### src/rtl/clock_period_meter.sv
// clock_period_meter
//   Measures the period of a slow asynchronous clock-like input in system
//   clock cycles. sig_in is synchronised, its rising edges are detected and the
//   number of clk cycles between two consecutive rising edges is presented on a
//   valid/ready interface.
//
//   Results that are overwritten before the consumer accepts them set the
//   sticky overrun flag. The timeout flag reports a dead input: no rising edge
//   within MAX_PERIOD cycles.
//
//   Optional feature macro: PERIOD_METER_DUTY_EN
//     When defined, a high_count port reports how many clk cycles the
//     synchronised input was high during the period just captured.
//     When undefined, the port and its counter are absent and everything else
//     behaves the same.
module clock_period_meter #(
  parameter int CNT_WIDTH   = 16,
  parameter int SYNC_STAGES = 2,
  parameter int MAX_PERIOD  = 1000
) (
  input  logic                 clk,
  input  logic                 rst,
  input  logic                 sig_in,
  output logic [CNT_WIDTH-1:0] period,
  output logic                 period_valid,
  input  logic                 period_ready,
  output logic                 overrun,
  input  logic                 overrun_clr,
  output logic                 timeout
`ifdef PERIOD_METER_DUTY_EN
  ,
  output logic [CNT_WIDTH-1:0] high_count
`endif
);

  // Last value cnt_r may hold; reaching it without an edge means a dead input.
  localparam logic [CNT_WIDTH-1:0] CNT_LAST = CNT_WIDTH'(MAX_PERIOD - 1);
  localparam logic [CNT_WIDTH-1:0] CNT_ONE  = CNT_WIDTH'(1);
  localparam logic [CNT_WIDTH-1:0] CNT_ZERO = CNT_WIDTH'(0);

  typedef enum logic [0:0] {
    IDLE    = 1'b0,
    MEASURE = 1'b1
  } state_t;

  state_t                 state_r;
  logic [SYNC_STAGES-1:0] sync_r;
  logic                   prev_r;
  logic [CNT_WIDTH-1:0]   cnt_r;

  logic                   sync_s;
  logic                   rise_s;
  logic                   capture_s;
  logic                   cnt_last_s;
  logic                   overrun_set_s;

`ifdef PERIOD_METER_DUTY_EN
  logic [CNT_WIDTH-1:0]   hcnt_r;
`endif

  // Synchroniser chain for the asynchronous input plus one delayed copy for edge detection.
  always_ff @(posedge clk or negedge rst) begin
    if (!rst) begin
      sync_r <= {SYNC_STAGES{1'b0}};
      prev_r <= 1'b0;
    end else begin
      sync_r <= {sync_r[SYNC_STAGES-2:0], sig_in};
      prev_r <= sync_r[SYNC_STAGES-1];
    end
  end

  // Edge strobe, capture qualifier and overrun condition.
  always_comb begin
    sync_s        = sync_r[SYNC_STAGES-1];
    rise_s        = sync_s & ~prev_r;
    capture_s     = (state_r == MEASURE) && rise_s;
    cnt_last_s    = (cnt_r == CNT_LAST);
    overrun_set_s = capture_s && period_valid && !period_ready;
  end

  // Measurement FSM: the first edge only arms the counter, later edges restart it,
  // and running out of count drops back to IDLE with timeout raised.
  always_ff @(posedge clk or negedge rst) begin
    if (!rst) begin
      state_r <= IDLE;
      cnt_r   <= CNT_ZERO;
      timeout <= 1'b0;
    end else begin
      case (state_r)
        IDLE: begin
          if (rise_s) begin
            state_r <= MEASURE;
            cnt_r   <= CNT_ZERO;
            timeout <= 1'b0;
          end else begin
            state_r <= IDLE;
          end
        end
        MEASURE: begin
          if (rise_s) begin
            cnt_r <= CNT_ZERO;
          end else if (cnt_last_s) begin
            timeout <= 1'b1;
            state_r <= IDLE;
          end else begin
            cnt_r <= cnt_r + CNT_ONE;
          end
        end
        default: begin
          state_r <= IDLE;
          cnt_r   <= CNT_ZERO;
        end
      endcase
    end
  end

  // Result register and valid flag; a capture always wins over an acceptance
  // so a result arriving on the accept cycle is kept rather than dropped.
  always_ff @(posedge clk or negedge rst) begin
    if (!rst) begin
      period       <= CNT_ZERO;
      period_valid <= 1'b0;
    end else if (capture_s) begin
      // cnt_r counts from zero on the edge cycle, so the edge itself adds one.
      period       <= cnt_r + CNT_ONE;
      period_valid <= 1'b1;
    end else if (period_valid && period_ready) begin
      period_valid <= 1'b0;
    end
  end

  // Sticky overrun flag; a new overwrite beats a simultaneous clear.
  always_ff @(posedge clk or negedge rst) begin
    if (!rst) begin
      overrun <= 1'b0;
    end else if (overrun_set_s) begin
      overrun <= 1'b1;
    end else if (overrun_clr) begin
      overrun <= 1'b0;
    end
  end

`ifdef PERIOD_METER_DUTY_EN
  // High-time counter: restarts on each rising edge, counts while the synchronised
  // input is high and therefore holds still after the falling edge; saturates so a
  // stuck-high input cannot wrap it.
  always_ff @(posedge clk or negedge rst) begin
    if (!rst) begin
      hcnt_r <= CNT_ZERO;
    end else if (rise_s) begin
      hcnt_r <= CNT_ZERO;
    end else if (sync_s && (hcnt_r != CNT_LAST)) begin
      hcnt_r <= hcnt_r + CNT_ONE;
    end
  end

  // High-time result, loaded together with period so both describe the same period.
  always_ff @(posedge clk or negedge rst) begin
    if (!rst) begin
      high_count <= CNT_ZERO;
    end else if (capture_s) begin
      // The edge cycle is itself a high cycle, hence the extra one.
      high_count <= hcnt_r + CNT_ONE;
    end
  end
`endif

endmodule

### config.mk
export PLATFORM = ihp-sg13g2
export DESIGN_NAME = clock_period_meter
export DESIGN_NICKNAME = d
export VERILOG_FILES = /design/src/rtl/clock_period_meter.sv
export SDC_FILE = /design/constraint.sdc
export NUM_CORES = 1
export LEC_CHECK = 0
export BUFFER_PORTS_ARGS = -buffer_cell sg13g2_buf_2
export CAP_MARGIN = 20
export CORE_ASPECT_RATIO = 1.2
export CORE_UTILIZATION = 30
export CTS_BUF_LIST = sg13g2_buf_16
export DETAILED_ROUTE_END_ITERATION = 16
export PLACE_DENSITY_LB_ADDON = 0.08
export REMOVE_ABC_BUFFERS = 1
export SETUP_SLACK_MARGIN = 0.15
export SYNTH_ARGS = -nofsm -noshare
export SYNTH_HDL_FRONTEND = slang
export SYNTH_SLANG_ARGS = --single-unit
### constraint.sdc
create_clock -name clk -period 1.4 [get_ports clk]
set_input_delay 0.28 -clock clk [delete_from_list [all_inputs] [get_ports clk]]
set_output_delay 0.28 -clock clk [all_outputs]
set_load 0.05 [all_outputs]
==> impl_results.md, run 1 <==
* List of most frequent post-synthesis cells: dfrbpq_1 (39), nand2_1 (23), o21ai_1 (21)
* Critical path endpoint category: register
* Post-DP HPWL at 4570 um
* RR Startpoint: cnt_r[2]
* Post-Syn Instances at between 150 and 200
* Placer's final routability congestion estimate at 0.464
* Worst R2R Path Depth at 5
* CP startpoint: cnt_r[2]
* Global-route wire length before repair at 9840 um
* Most common cell in the netlist: dfrbpq_1
* Row cnt at 30
* Root buf cell: buf_16
* GRT Total Usage at 4.41%
* Number of DRC markers in iteration 0 at 65
* VDD IR max at about 0.0042 V
* Port buffer count at 23
* Post-route minimum period at about 1.1 ns
* Pwr dens at 770 mW/mm^2
* Type of origin of the critical path: register
* Maximum clock insertion buffer count at 2
* Slowest CP cell: or4_1
* Tapcells at 0
* Tcrit/Tclk final at 81.1%
* Core Area at 0.0111 mm^2
* Final setup fails at 0
* Initial antenna violation count at 0
* Drt total wl at slightly above 6000 um
* Total negative slack at 0 ns
* Final setup skew at 0.00828 ns
* Max-fanout violation count at 0
* Post-Layout Inst Area at 0.00426 mm^2
* Final core utilization at approximately two fifths
* FF-to-FF setup slack at approximately 0.27 ns
* Wire per inst at around 24 um
* Starting Density at ~31%
* Max-Cap Viols at 0
* Top FF cell, synth: dfrbpq_1
* Crit path buf inv count at 1
* CP required at approximately 1.4 ns
* Die Area at 0.0204 mm^2
* CP top delay family: simple AND/OR/NAND/NOR gates
* Slew HR at 88.7%
* Ports at 24
* Post-synth top area cell: dfrbpq_1
* Final Hold Fails at 0
* Max-slew violations at 0
* Slew @ Worst Pin at 0.283 ns
* Post-Syn Area at 0.00347 mm^2
* Hold Crit Class: reg -> reg
* Register bit count reported by yosys at 39
* TritonCTS clock tree: done
* Mean Syn Cell Area at 17.6 um^2
* Final ANT Viol Nets at 0
* Worst setup path endpoint: cnt_r[12]
* Crit path DAT at between 1 and 1.5 ns
* Crit path kind: reg -> reg
* Share of post-route cells with drive strength above 1 at around 15%
* Critical R2R Capture: cnt_r[12]
* Critical-path cell list: nand3_1, buf_2, or4_1, or3_1, a21oi_1
* # clock sinks at 39
* DRT Pass-1 Iters at 4
* H-tree Lvls at 3
* Leak at approximately 450 nW
* Nets at around 260
* Die span in y at 153 um
* Sequential-to-total area share from yosys stat at 55.0%
* Largest net degree at the start of global routing at 9
* # hold bufs at CTS at 0
* Max Fclk at 0.881 GHz
* Overall power at around 3.3 mW
* Synth top area cells: dfrbpq_1 (55%), o21ai_1 (5.5%), nand2_1 (4.8%)
* Via/cell ratio at a little over 6
* Clock transition at path regs at 0.02 ns
* Worst path depth at 5
* DP Area at 0.00380 mm^2
* Horiz. Die Dim at 133 um
* CTS Buf Count at 9
* Synth Warn # at 1
* Skew-Pair Late Insertion Delay at 0.17 ns
* RSZ-0062 raised after global routing: false
* Crit-path max cell delay at 0.28 ns
* Number of global-route vias before repair at roughly 1600
* Crit Path Max Fanout at 8
* Global route overflow at 0
* Run status: complete, no violations
* DR DRC count at 0
* Synth cell types at 27
* Detailed-route via count at about 1500
* Area growth from synthesis to layout at 22.7%
* Synth top area share at 55.0%
* Diode count at 0
worst register-to-register path: cells and delay by family (launching register included):
family,cells,stage delay [ns]
AND/OR/NAND/NOR,3,0.55
flip-flops,1,0.23
buffers and inverters,1,0.14
AO/OA/AOI/OAI,1,0.08
how the worst min path moves through the flow:
stage               from        end  depth (start not counted)
6_report       sync_r[0]  sync_r[1]                          0
5_1_grt           sig_in  sync_r[0]                          1
4_1_cts           sig_in  sync_r[0]                          1
3_5_place_dp   sync_r[0]  sync_r[1]                          0
3_3_place_gp   sync_r[0]  sync_r[1]                          0
2_1_floorplan  sync_r[0]  sync_r[1]                          0
placed cells by master, fill, tap and decap left out:
master / n
dfrbpq_1: 39
buf_1: 29
buf_2: 26
nand2_1: 23
o21ai_1: 21
nor2_1: 13
nand3_1: 12
xnor2_1: 11
a21oi_1: 10
buf_16: 9
xor2_1: 8
inv_1: 7
nand4_1: 7
nor4_1: 4
or3_1: 4
and4_1: 3
nand2b_1: 3
nand3b_1: 3
nor3_1: 3
and2_1: 3
mux2_1: 3
and3_1: 2
nor4_2: 2
a21o_1: 2
nor2b_1: 1
or4_1: 1
a22oi_1: 1
buf_4: 1
layout make-up:
| class | instances | area [um^2] |
|---|---|---|
| multi-input combinational | 140 | 1440 |
| sequential | 39 | 1910 |
| timing repair buffer | 56 | 461 |
| fill | 711 | 6840 |
| clock inverter | 1 | 5.44 |
| inverter | 6 | 32.7 |
| clock buffer | 9 | 408 |
power by group:
group          internal, mW  switching (mW)
sequential             1.63          0.0433
clock                 0.934           0.368
combinational         0.111           0.199
cells by family after synthesis:
group,after synthesis,share of synthesized area (%)
mux,3,1.57
flops,39,55.0
xor+xnor,19,7.94
buf+inv,18,3.71
simple gates,84,22.6
compound gates,34,9.14
per-stage QoR:
stage	cells	setup slack [ns]	hold WS, ns
after global placement	237	0.205	0.185
after floorplan	185	-0.0374	0.184
after detailed placement	237	0.171	0.184
final	251	0.265	0.190
after global routing	251	0.154	0.167
after CTS	247	0.181	0.180
layer usage:
| metal | global-route usage (%) | part of all wire, % | up-vias | routed length (um) |
|---|---|---|---|---|
| Metal1 | - | - | 827 | - |
| Metal2 | 10.9 | 55 | 679 | 3310 |
| Metal3 | 7.03 | 43 | 23 | 2620 |
| Metal4 | 0.113 | 2.2 | 0 | 132 |
| Metal5 | 0 | 0 | - | 0 |
repair_timing:
action                                  CTS  global route
setup buffers                             0             4
endpoints found under the setup margin    0             9
gates resized for setup                   0             2
registers in the layout, summed over array words and instances (netlist names):
| signal | flops |
|---|---|
| cnt_r | 16 |
| period | 16 |
| sync_r | 2 |
| overrun | 1 |
| period_valid | 1 |
| prev_r | 1 |
| state_r | 1 |
| timeout | 1 |
Power figures use the tool's default switching activity.
==> inputs of run 2 (changes only) <==
Clock period 1.4 ns to 1.1 ns, I/O delays scaled along.
==> impl_results.md, run 2 (synthesis gave the netlist of run 1 again) <==
* Run status: finished, violations left (was complete, no violations)
* Failing checks: setup timing
* Top Registers: cnt_r: 16 flops, period: 16 flops, sync_r: 2 flops (unchanged)
* Slew @ Worst Pin at 0.249 ns (was 0.283 ns)
* Slew HR at 90.1% (was 88.7%)
* Detailed-route via count at 1633 (was 1529)
* Commonest non-fill, non-tap cell in the layout: buf_1 (was dfrbpq_1)
* Max Fclk at 0.879 GHz (was 0.881 GHz)
* Global-route wire length before repair at 10900 um (was 9840 um)
* Max-fanout violation count at 0 (unchanged)
* VDD IR max at 0.0112 V (was 0.00417 V)
* Root buf cell: buf_16 (unchanged)
* CP required at 1.14 ns (was 1.43 ns)
* Leak at 423 nW (was 449 nW)
* Total negative slack at -0.0769 ns (was 0 ns)
* Pwr dens at 900 mW/mm^2 (was 770 mW/mm^2)
* Register share of total power at 49.1% (was 50.9%)
* DRT Pass-1 Iters at 4 (unchanged)
* FF-to-FF setup slack at -0.04 ns (was 0.27 ns)
* Final ANT Viol Nets at 0 (unchanged)
* Final setup fails at 6 (was 0)
* Top sig layer: Metal4 (unchanged)
* Drt total wl at 6610 um (was 6060 um)
* Max-slew violations at 0 (unchanged)
* # clock sinks at 39 (unchanged)
* Initial antenna violation count at 0 (unchanged)
* Ports at 24 (unchanged)
* Critical path endpoint category: register (unchanged)
* Crit path kind: reg -> reg (unchanged)
* RSZ-0062 raised after global routing: true (was false)
* Type of origin of the critical path: register (unchanged)
* Area growth from synthesis to layout at 38.2% (was 22.7%)
* Horiz. Die Dim at 133 um (unchanged)
* Metal3 WL at 2730 um (was 2620 um)
* Skew-Pair Late Insertion Delay at 0.16 ns (was 0.17 ns)
* Tcrit/Tclk final at 103% (was 81.1%)
* Global route overflow at 0 (unchanged)
* Post-Layout Inst Area at 0.00480 mm^2 (was 0.00426 mm^2)
* # hold bufs at CTS at 0 (unchanged)
* Overall power at 4.32 mW (was 3.28 mW)
* CTS Buf Count at 9 (unchanged)
* Hold Crit Class: in -> reg (was reg -> reg)
* Metal4 WL post-DR at 76 um (was 132 um)
* Metal2 WL at 3800 um (was 3310 um)
* Post-DP HPWL at 4950 um (was 4570 um)
* Fin worst setup slack at -0.0372 ns (was 0.265 ns)
* Maximum clock insertion buffer count at 2 (unchanged)
* Diode count at 0 (unchanged)
* Number of global-route vias before repair at 1751 (was 1571)
* Clock transition at path regs at 0.02 ns (about the same)
* GRT Total Usage at 4.86% (was 4.41%)
* Core Area at 0.0111 mm^2 (unchanged)
* Internal power at 3.52 mW (was 2.67 mW)
* Row cnt at 30 (unchanged)
* Via/cell ratio at 5.75 (was 6.09)
* Logic pwr share at 12.7% (was 9.5%)
* Number of DRC markers in iteration 0 at 98 (was 65)
* Die span in y at 153 um (unchanged)
* Commonest non-fill, non-tap cells in the layout: buf_1 (41), dfrbpq_1 (33), buf_2 (33) (was dfrbpq_1 (39), buf_1 (29), buf_2 (26))
* Non-Filler Instances at 284 (was 251)
* H-tree Lvls at 3 (unchanged)
* Port buffer count at 23 (unchanged)
* DP Area at 0.00401 mm^2 (was 0.00380 mm^2)
* Fillers at 696 (was 711)
* Final setup skew at 0.00319 ns (was 0.00828 ns)
* Clock power frac at 38.2% (was 39.7%)
* Starting Density at 31.3% (unchanged)
* Dpl cells at 257 (was 237)
* Crit path DAT at 1.17 ns (about the same)
* Switching part of the total power at 18.4% (was 18.6%)
* Largest net degree at the start of global routing at 9 (unchanged)
* Wire per inst at 23.3 um (was 24.1 um)
* Max-Cap Viols at 0 (unchanged)
* Share of post-route cells with drive strength above 1 at 26.1% (was 15.1%)
* Final Hold Fails at 0 (unchanged)
* Post-route minimum period at 1.14 ns (was 1.13 ns)
* Placer's final routability congestion estimate at 0.465 (was 0.464)
* TritonCTS clock tree: done (unchanged)
* Crit Path Max Fanout at 4 (was 8)
* Nets at 290 (was 257)
* Sw power at 794 uW (was 611 uW)
* DR DRC count at 0 (unchanged)
* Tapcells at 0 (unchanged)
* Die Area at 0.0204 mm^2 (unchanged)
[run 2: cell count changes in the layout (fill, tap and decap cells not counted), sizes merged]
| cell | before | now |
|---|---|---|
| buf | 65 | 98 |
[run 2: worst paths after layout]
check / from / to / cells after the start
setup reg to reg: cnt_r[4] / cnt_r[12] / 7
hold / removal: sig_in / sync_r[0] / 1
hold reg to reg: sync_r[0] / sync_r[1] / 0
setup / recovery: cnt_r[4] / cnt_r[12] / 7
min in group asynchronous: rst / cnt_r[11] / 1
max in group asynchronous: rst / cnt_r[2] / 3
[run 2: area by class of cell]
class / instances / area (um^2) / share of cell area, %
clock inverter: 1 / 5.44 / 0.113
inverter: 6 / 32.7 / 0.680
sequential: 39 / 1920 / 40.0
clock buffer: 9 / 408 / 8.50
timing repair buffer: 89 / 936 / 19.5
multi-input combinational: 140 / 1500 / 31.2
[run 2: per-stage QoR]
stage                     worst slack (ns)  utilization (%)  hold WS [ns]
after floorplan                     -0.337                -         0.184
after global placement             -0.0126             36.1         0.185
after detailed placement           -0.0240             36.1         0.185
after CTS                          0.00602             41.3         0.133
after global routing                -0.101             43.2         0.134
final                              -0.0372             43.2         0.147
[run 2: critical path, cell delays in order, from the launching register on]
cell and delay [ns]:
dfrbpq_2 0.19, nand3_1 0.11, buf_4 0.11, buf_8 0.07
or4_1 0.24, buf_1 0.10, or3_1 0.14, a21oi_2 0.06
[run 2: timing repair]
action                     CTS  global route
setup buffers                6            11
pin swaps                   21            18
hold endpoints to repair     0             0
gates resized for setup     20            19
setup endpoints to repair   29            29
[run 2: per-layer routing]
layer   vias up  track usage, %
Metal5        -               0
Metal4        0               0
Metal3       11            7.35
Metal2      732            12.7
Metal1      890               -
[run 2: power by group through the flow]
stage,clock network (mW),registers [mW],logic [mW]
CTS,1.68,2.11,0.494
finish,1.65,2.12,0.549
global route,1.74,2.13,0.593
global placement,0,2.12,0.453
floorplan,0,2.25,0.139
detailed placement,0,2.12,0.457
==> inputs of run 3 (changes only) <==
Settings changed: ABC_AREA set to 1, CORE_MARGIN set to 24.
==> impl_results.md, run 3 <==
* Commonest non-fill, non-tap cells in the layout: buf_1 (47), dfrbpq_1 (39), buf_2 (33) (was buf_1 (41), dfrbpq_1 (33), buf_2 (33))
* Synth cell types at 20 (was 27)
* Run status: finished, violations left (unchanged)
* Post-DP HPWL at 4380 um (was 4950 um)
* Final ANT Viol Nets at 0 (unchanged)
* Post-synth top area cell: dfrbpq_1 (unchanged)
* Top FF cell, synth: dfrbpq_1 (unchanged)
* VDD IR max at 0.00525 V (was 0.0112 V)
* Final setup fails at 27 (was 6)
* DR DRC count at 0 (unchanged)
* Metal3 Usage GRT at 6.42% (was 7.35%)
* Horiz. Die Dim at 141 um (was 133 um)
* # clock sinks at 39 (unchanged)
* Detailed-route via count at 1438 (was 1633)
* Commonest non-fill, non-tap cell in the layout: buf_1 (unchanged)
* TritonCTS clock tree: done (unchanged)
* Nets at 274 (was 290)
* Number of DRC markers in iteration 0 at 57 (was 98)
* Crit path kind: reg -> reg (unchanged)
* Tapcells at 0 (unchanged)
* Metal4 WL post-DR at 45 um (was 76 um)
* Max Fclk at 0.801 GHz (was 0.879 GHz)
* Starting Density at 31.6% (was 31.3%)
* Most common cell in the netlist: dfrbpq_1 (unchanged)
* Post-Layout Inst Area at 0.00450 mm^2 (was 0.00480 mm^2)
* Placer's final routability congestion estimate at 0.489 (was 0.465)
* Core Area at 0.00981 mm^2 (was 0.0111 mm^2)
* Final setup skew at 0.00158 ns (was 0.00319 ns)
* Post-route minimum period at 1.25 ns (was 1.14 ns)
* DP Area at 0.00367 mm^2 (was 0.00401 mm^2)
* Crit Path Max Fanout at 4 (unchanged)
* Via/cell ratio at 5.37 (was 5.75)
* RSZ-0062 raised after global routing: true (unchanged)
* Switching part of the total power at 19.7% (was 18.4%)
* Global-route wire length before repair at 9710 um (was 10900 um)
* Diode count at 0 (unchanged)
* Die span in y at 159 um (was 153 um)
* Register share of total power at 49.3% (was 49.1%)
* Max-slew violations at 0 (unchanged)
* Metal2 WL at 3420 um (was 3800 um)
* Register bit count reported by yosys at 39 (unchanged)
* Fin worst setup slack at -0.148 ns (was -0.0372 ns)
* CP required at 1.15 ns (was 1.14 ns)
* Sequential-to-total area share from yosys stat at 61.7% (was 55.0%)
* CTS Buf Count at 9 (unchanged)
* Hold WS at 0.147 ns (about the same)
* Clock power frac at 37.8% (was 38.2%)
* Slowest CP cell: dfrbpq_1 (was or4_1)
* Initial antenna violation count at 0 (unchanged)
* Wire per inst at 22.4 um (was 23.3 um)
* Drt total wl at 6000 um (was 6610 um)
* DRT Pass-1 Iters at 4 (unchanged)
* Internal power at 3.52 mW (about the same)
* Overall power at 4.38 mW (was 4.32 mW)
* Top Registers: cnt_r: 16 flops, period: 16 flops, sync_r: 2 flops (unchanged)
* Crit path DAT at 1.29 ns (was 1.17 ns)
* Post-Syn Area at 0.00310 mm^2 (was 0.00347 mm^2)
* GRT Total Usage at 4.02% (was 4.86%)
* Die Area at 0.0224 mm^2 (was 0.0204 mm^2)
* Critical path endpoint category: register (unchanged)
* Largest net degree at the start of global routing at 9 (unchanged)
* Area growth from synthesis to layout at 45.3% (was 38.2%)
* Most used routing layer: Metal2 (unchanged)
* Ports at 24 (unchanged)
* Skew-Pair Late Insertion Delay at 0.16 ns (about the same)
* Critical-path cell list: nand3_1, nor3_2, nand4_1, buf_2, nor3_2, buf_1, nand4_1, nand2_2, nand2_1, nand2_1 (was nand3_1, buf_4, buf_8, or4_1, buf_1, or3_1, a21oi_2)
* Port buffer count at 23 (unchanged)
* Row cnt at 28 (was 30)
* Logic pwr share at 12.9% (was 12.7%)
* GRT Metal2 Usage at 10.0% (was 12.7%)
* Final Hold Fails at 0 (unchanged)
* Metal3 WL at 2540 um (was 2730 um)
* Mean Syn Cell Area at 17.9 um^2 (was 17.6 um^2)
* Hold Crit Class: in -> reg (unchanged)
* # hold bufs at CTS at 0 (unchanged)
* H-tree Lvls at 3 (unchanged)
* Sw power at 865 uW (was 794 uW)
* Max-Cap Viols at 0 (unchanged)
* CP top delay family: simple AND/OR/NAND/NOR gates (unchanged)
* Post-Syn Instances at 173 (was 197)
* Slew @ Worst Pin at 0.211 ns (was 0.249 ns)
* Synth Warn # at 1 (unchanged)
* Pwr dens at 974 mW/mm^2 (was 900 mW/mm^2)
* Global route overflow at 0 (unchanged)
* Failing checks: setup timing (unchanged)
* Crit path buf inv count at 2 (was 3)
* Slew HR at 91.6% (was 90.1%)
* Metal4 usage at 0% (unchanged)
* Share of post-route cells with drive strength above 1 at 30.2% (was 26.1%)
* Clock transition at path regs at 0.02 ns (about the same)
* Number of global-route vias before repair at 1522 (was 1751)
* Synth top area cells: dfrbpq_1 (62%), nand2_1 (7.0%), o21ai_1 (5.6%) (was dfrbpq_1 (55%), o21ai_1 (5.5%), nand2_1 (4.8%))
* Crit-path max cell delay at 0.18 ns (was 0.24 ns)
* Tcrit/Tclk final at 113% (was 103%)
* Leak at 359 nW (was 423 nW)
* Max-fanout violation count at 0 (unchanged)
* Root buf cell: buf_16 (unchanged)
* Type of origin of the critical path: register (unchanged)
* List of most frequent post-synthesis cells: dfrbpq_1 (39), nand2_1 (30), inv_1 (20) (was dfrbpq_1 (39), nand2_1 (23), o21ai_1 (21))
* Synth top area share at 61.7% (was 55.0%)
* Maximum clock insertion buffer count at 2 (unchanged)
run 3: changes by cell type in the layout (fill, tap and decap cells not counted), sizes merged, moves of 4 or more:
cell,delta
nor4,-6
xor2,-7
inv,+14
or3,-4
nand2,+7
nand3,-8
nand4,-4
xnor2,-4
run 3: path summary, 6_finish.rpt:
kind / start / endpoint / slack (ns) / depth (start not counted)
min in group asynchronous: rst / period[3] / 0.29 / 1
max in group asynchronous: rst / period[8] / 0.52 / 3
hold / removal: sig_in / sync_r[0] / 0.15 / 1
setup / recovery: cnt_r[0] / cnt_r[15] / -0.15 / 10
hold reg to reg: sync_r[0] / sync_r[1] / 0.19 / 0
setup reg to reg: cnt_r[0] / cnt_r[15] / -0.15 / 10
run 3: final cells by class:
cell class                 instances  area, um^2
inverter                          20         131
timing repair buffer              89         896
multi-input combinational        110        1150
clock inverter                     1        5.44
fill                             608        5310
clock buffer                       9         408
sequential                        39        1910
run 3: logic make-up after synthesis:
| family | synth area share [%] |
|---|---|
| buffers and inverters | 4.69 |
| flip-flops | 61.7 |
| AO/OA/AOI/OAI | 9.84 |
| multiplexers | 3.51 |
| AND/OR/NAND/NOR | 16.5 |
| XOR/XNOR | 3.75 |
run 3: power groups by stage:
| stage | clock, mW | sequential [mW] | combinational (mW) |
|---|---|---|---|
| 2_1_floorplan | 0 | 2.36 | 0.155 |
| 6_report | 1.66 | 2.16 | 0.567 |
| 4_1_cts | 1.68 | 2.16 | 0.545 |
| 3_3_place_gp | 0 | 2.17 | 0.525 |
| 3_5_place_dp | 0 | 2.17 | 0.526 |
| 5_1_grt | 1.75 | 2.17 | 0.617 |
run 3: metal layers:
metal / up-vias / share of wire [%]
Metal5: - / 0
Metal4: 0 / 0.75
Metal3: 15 / 42
Metal2: 628 / 57
Metal1: 795 / -
run 3: repair_timing:
item	4_1_cts	5_1_grt
endpoints found under the setup margin	36	36
pin swaps	6	11
resized for setup	29	21
setup buffers	9	12
cloned	0	0
run 3: per-stage QoR:
step	cells	setup TNS [ns]	setup slack (ns)	util (%)
global placement	237	-0.830	-0.114	37.4
CTS	256	-0.666	-0.0660	43.6
detailed placement	237	-1.13	-0.112	37.4
global route	268	-4.90	-0.257	45.9
floorplan	169	-5.91	-0.253	-
finish	268	-1.85	-0.148	45.9
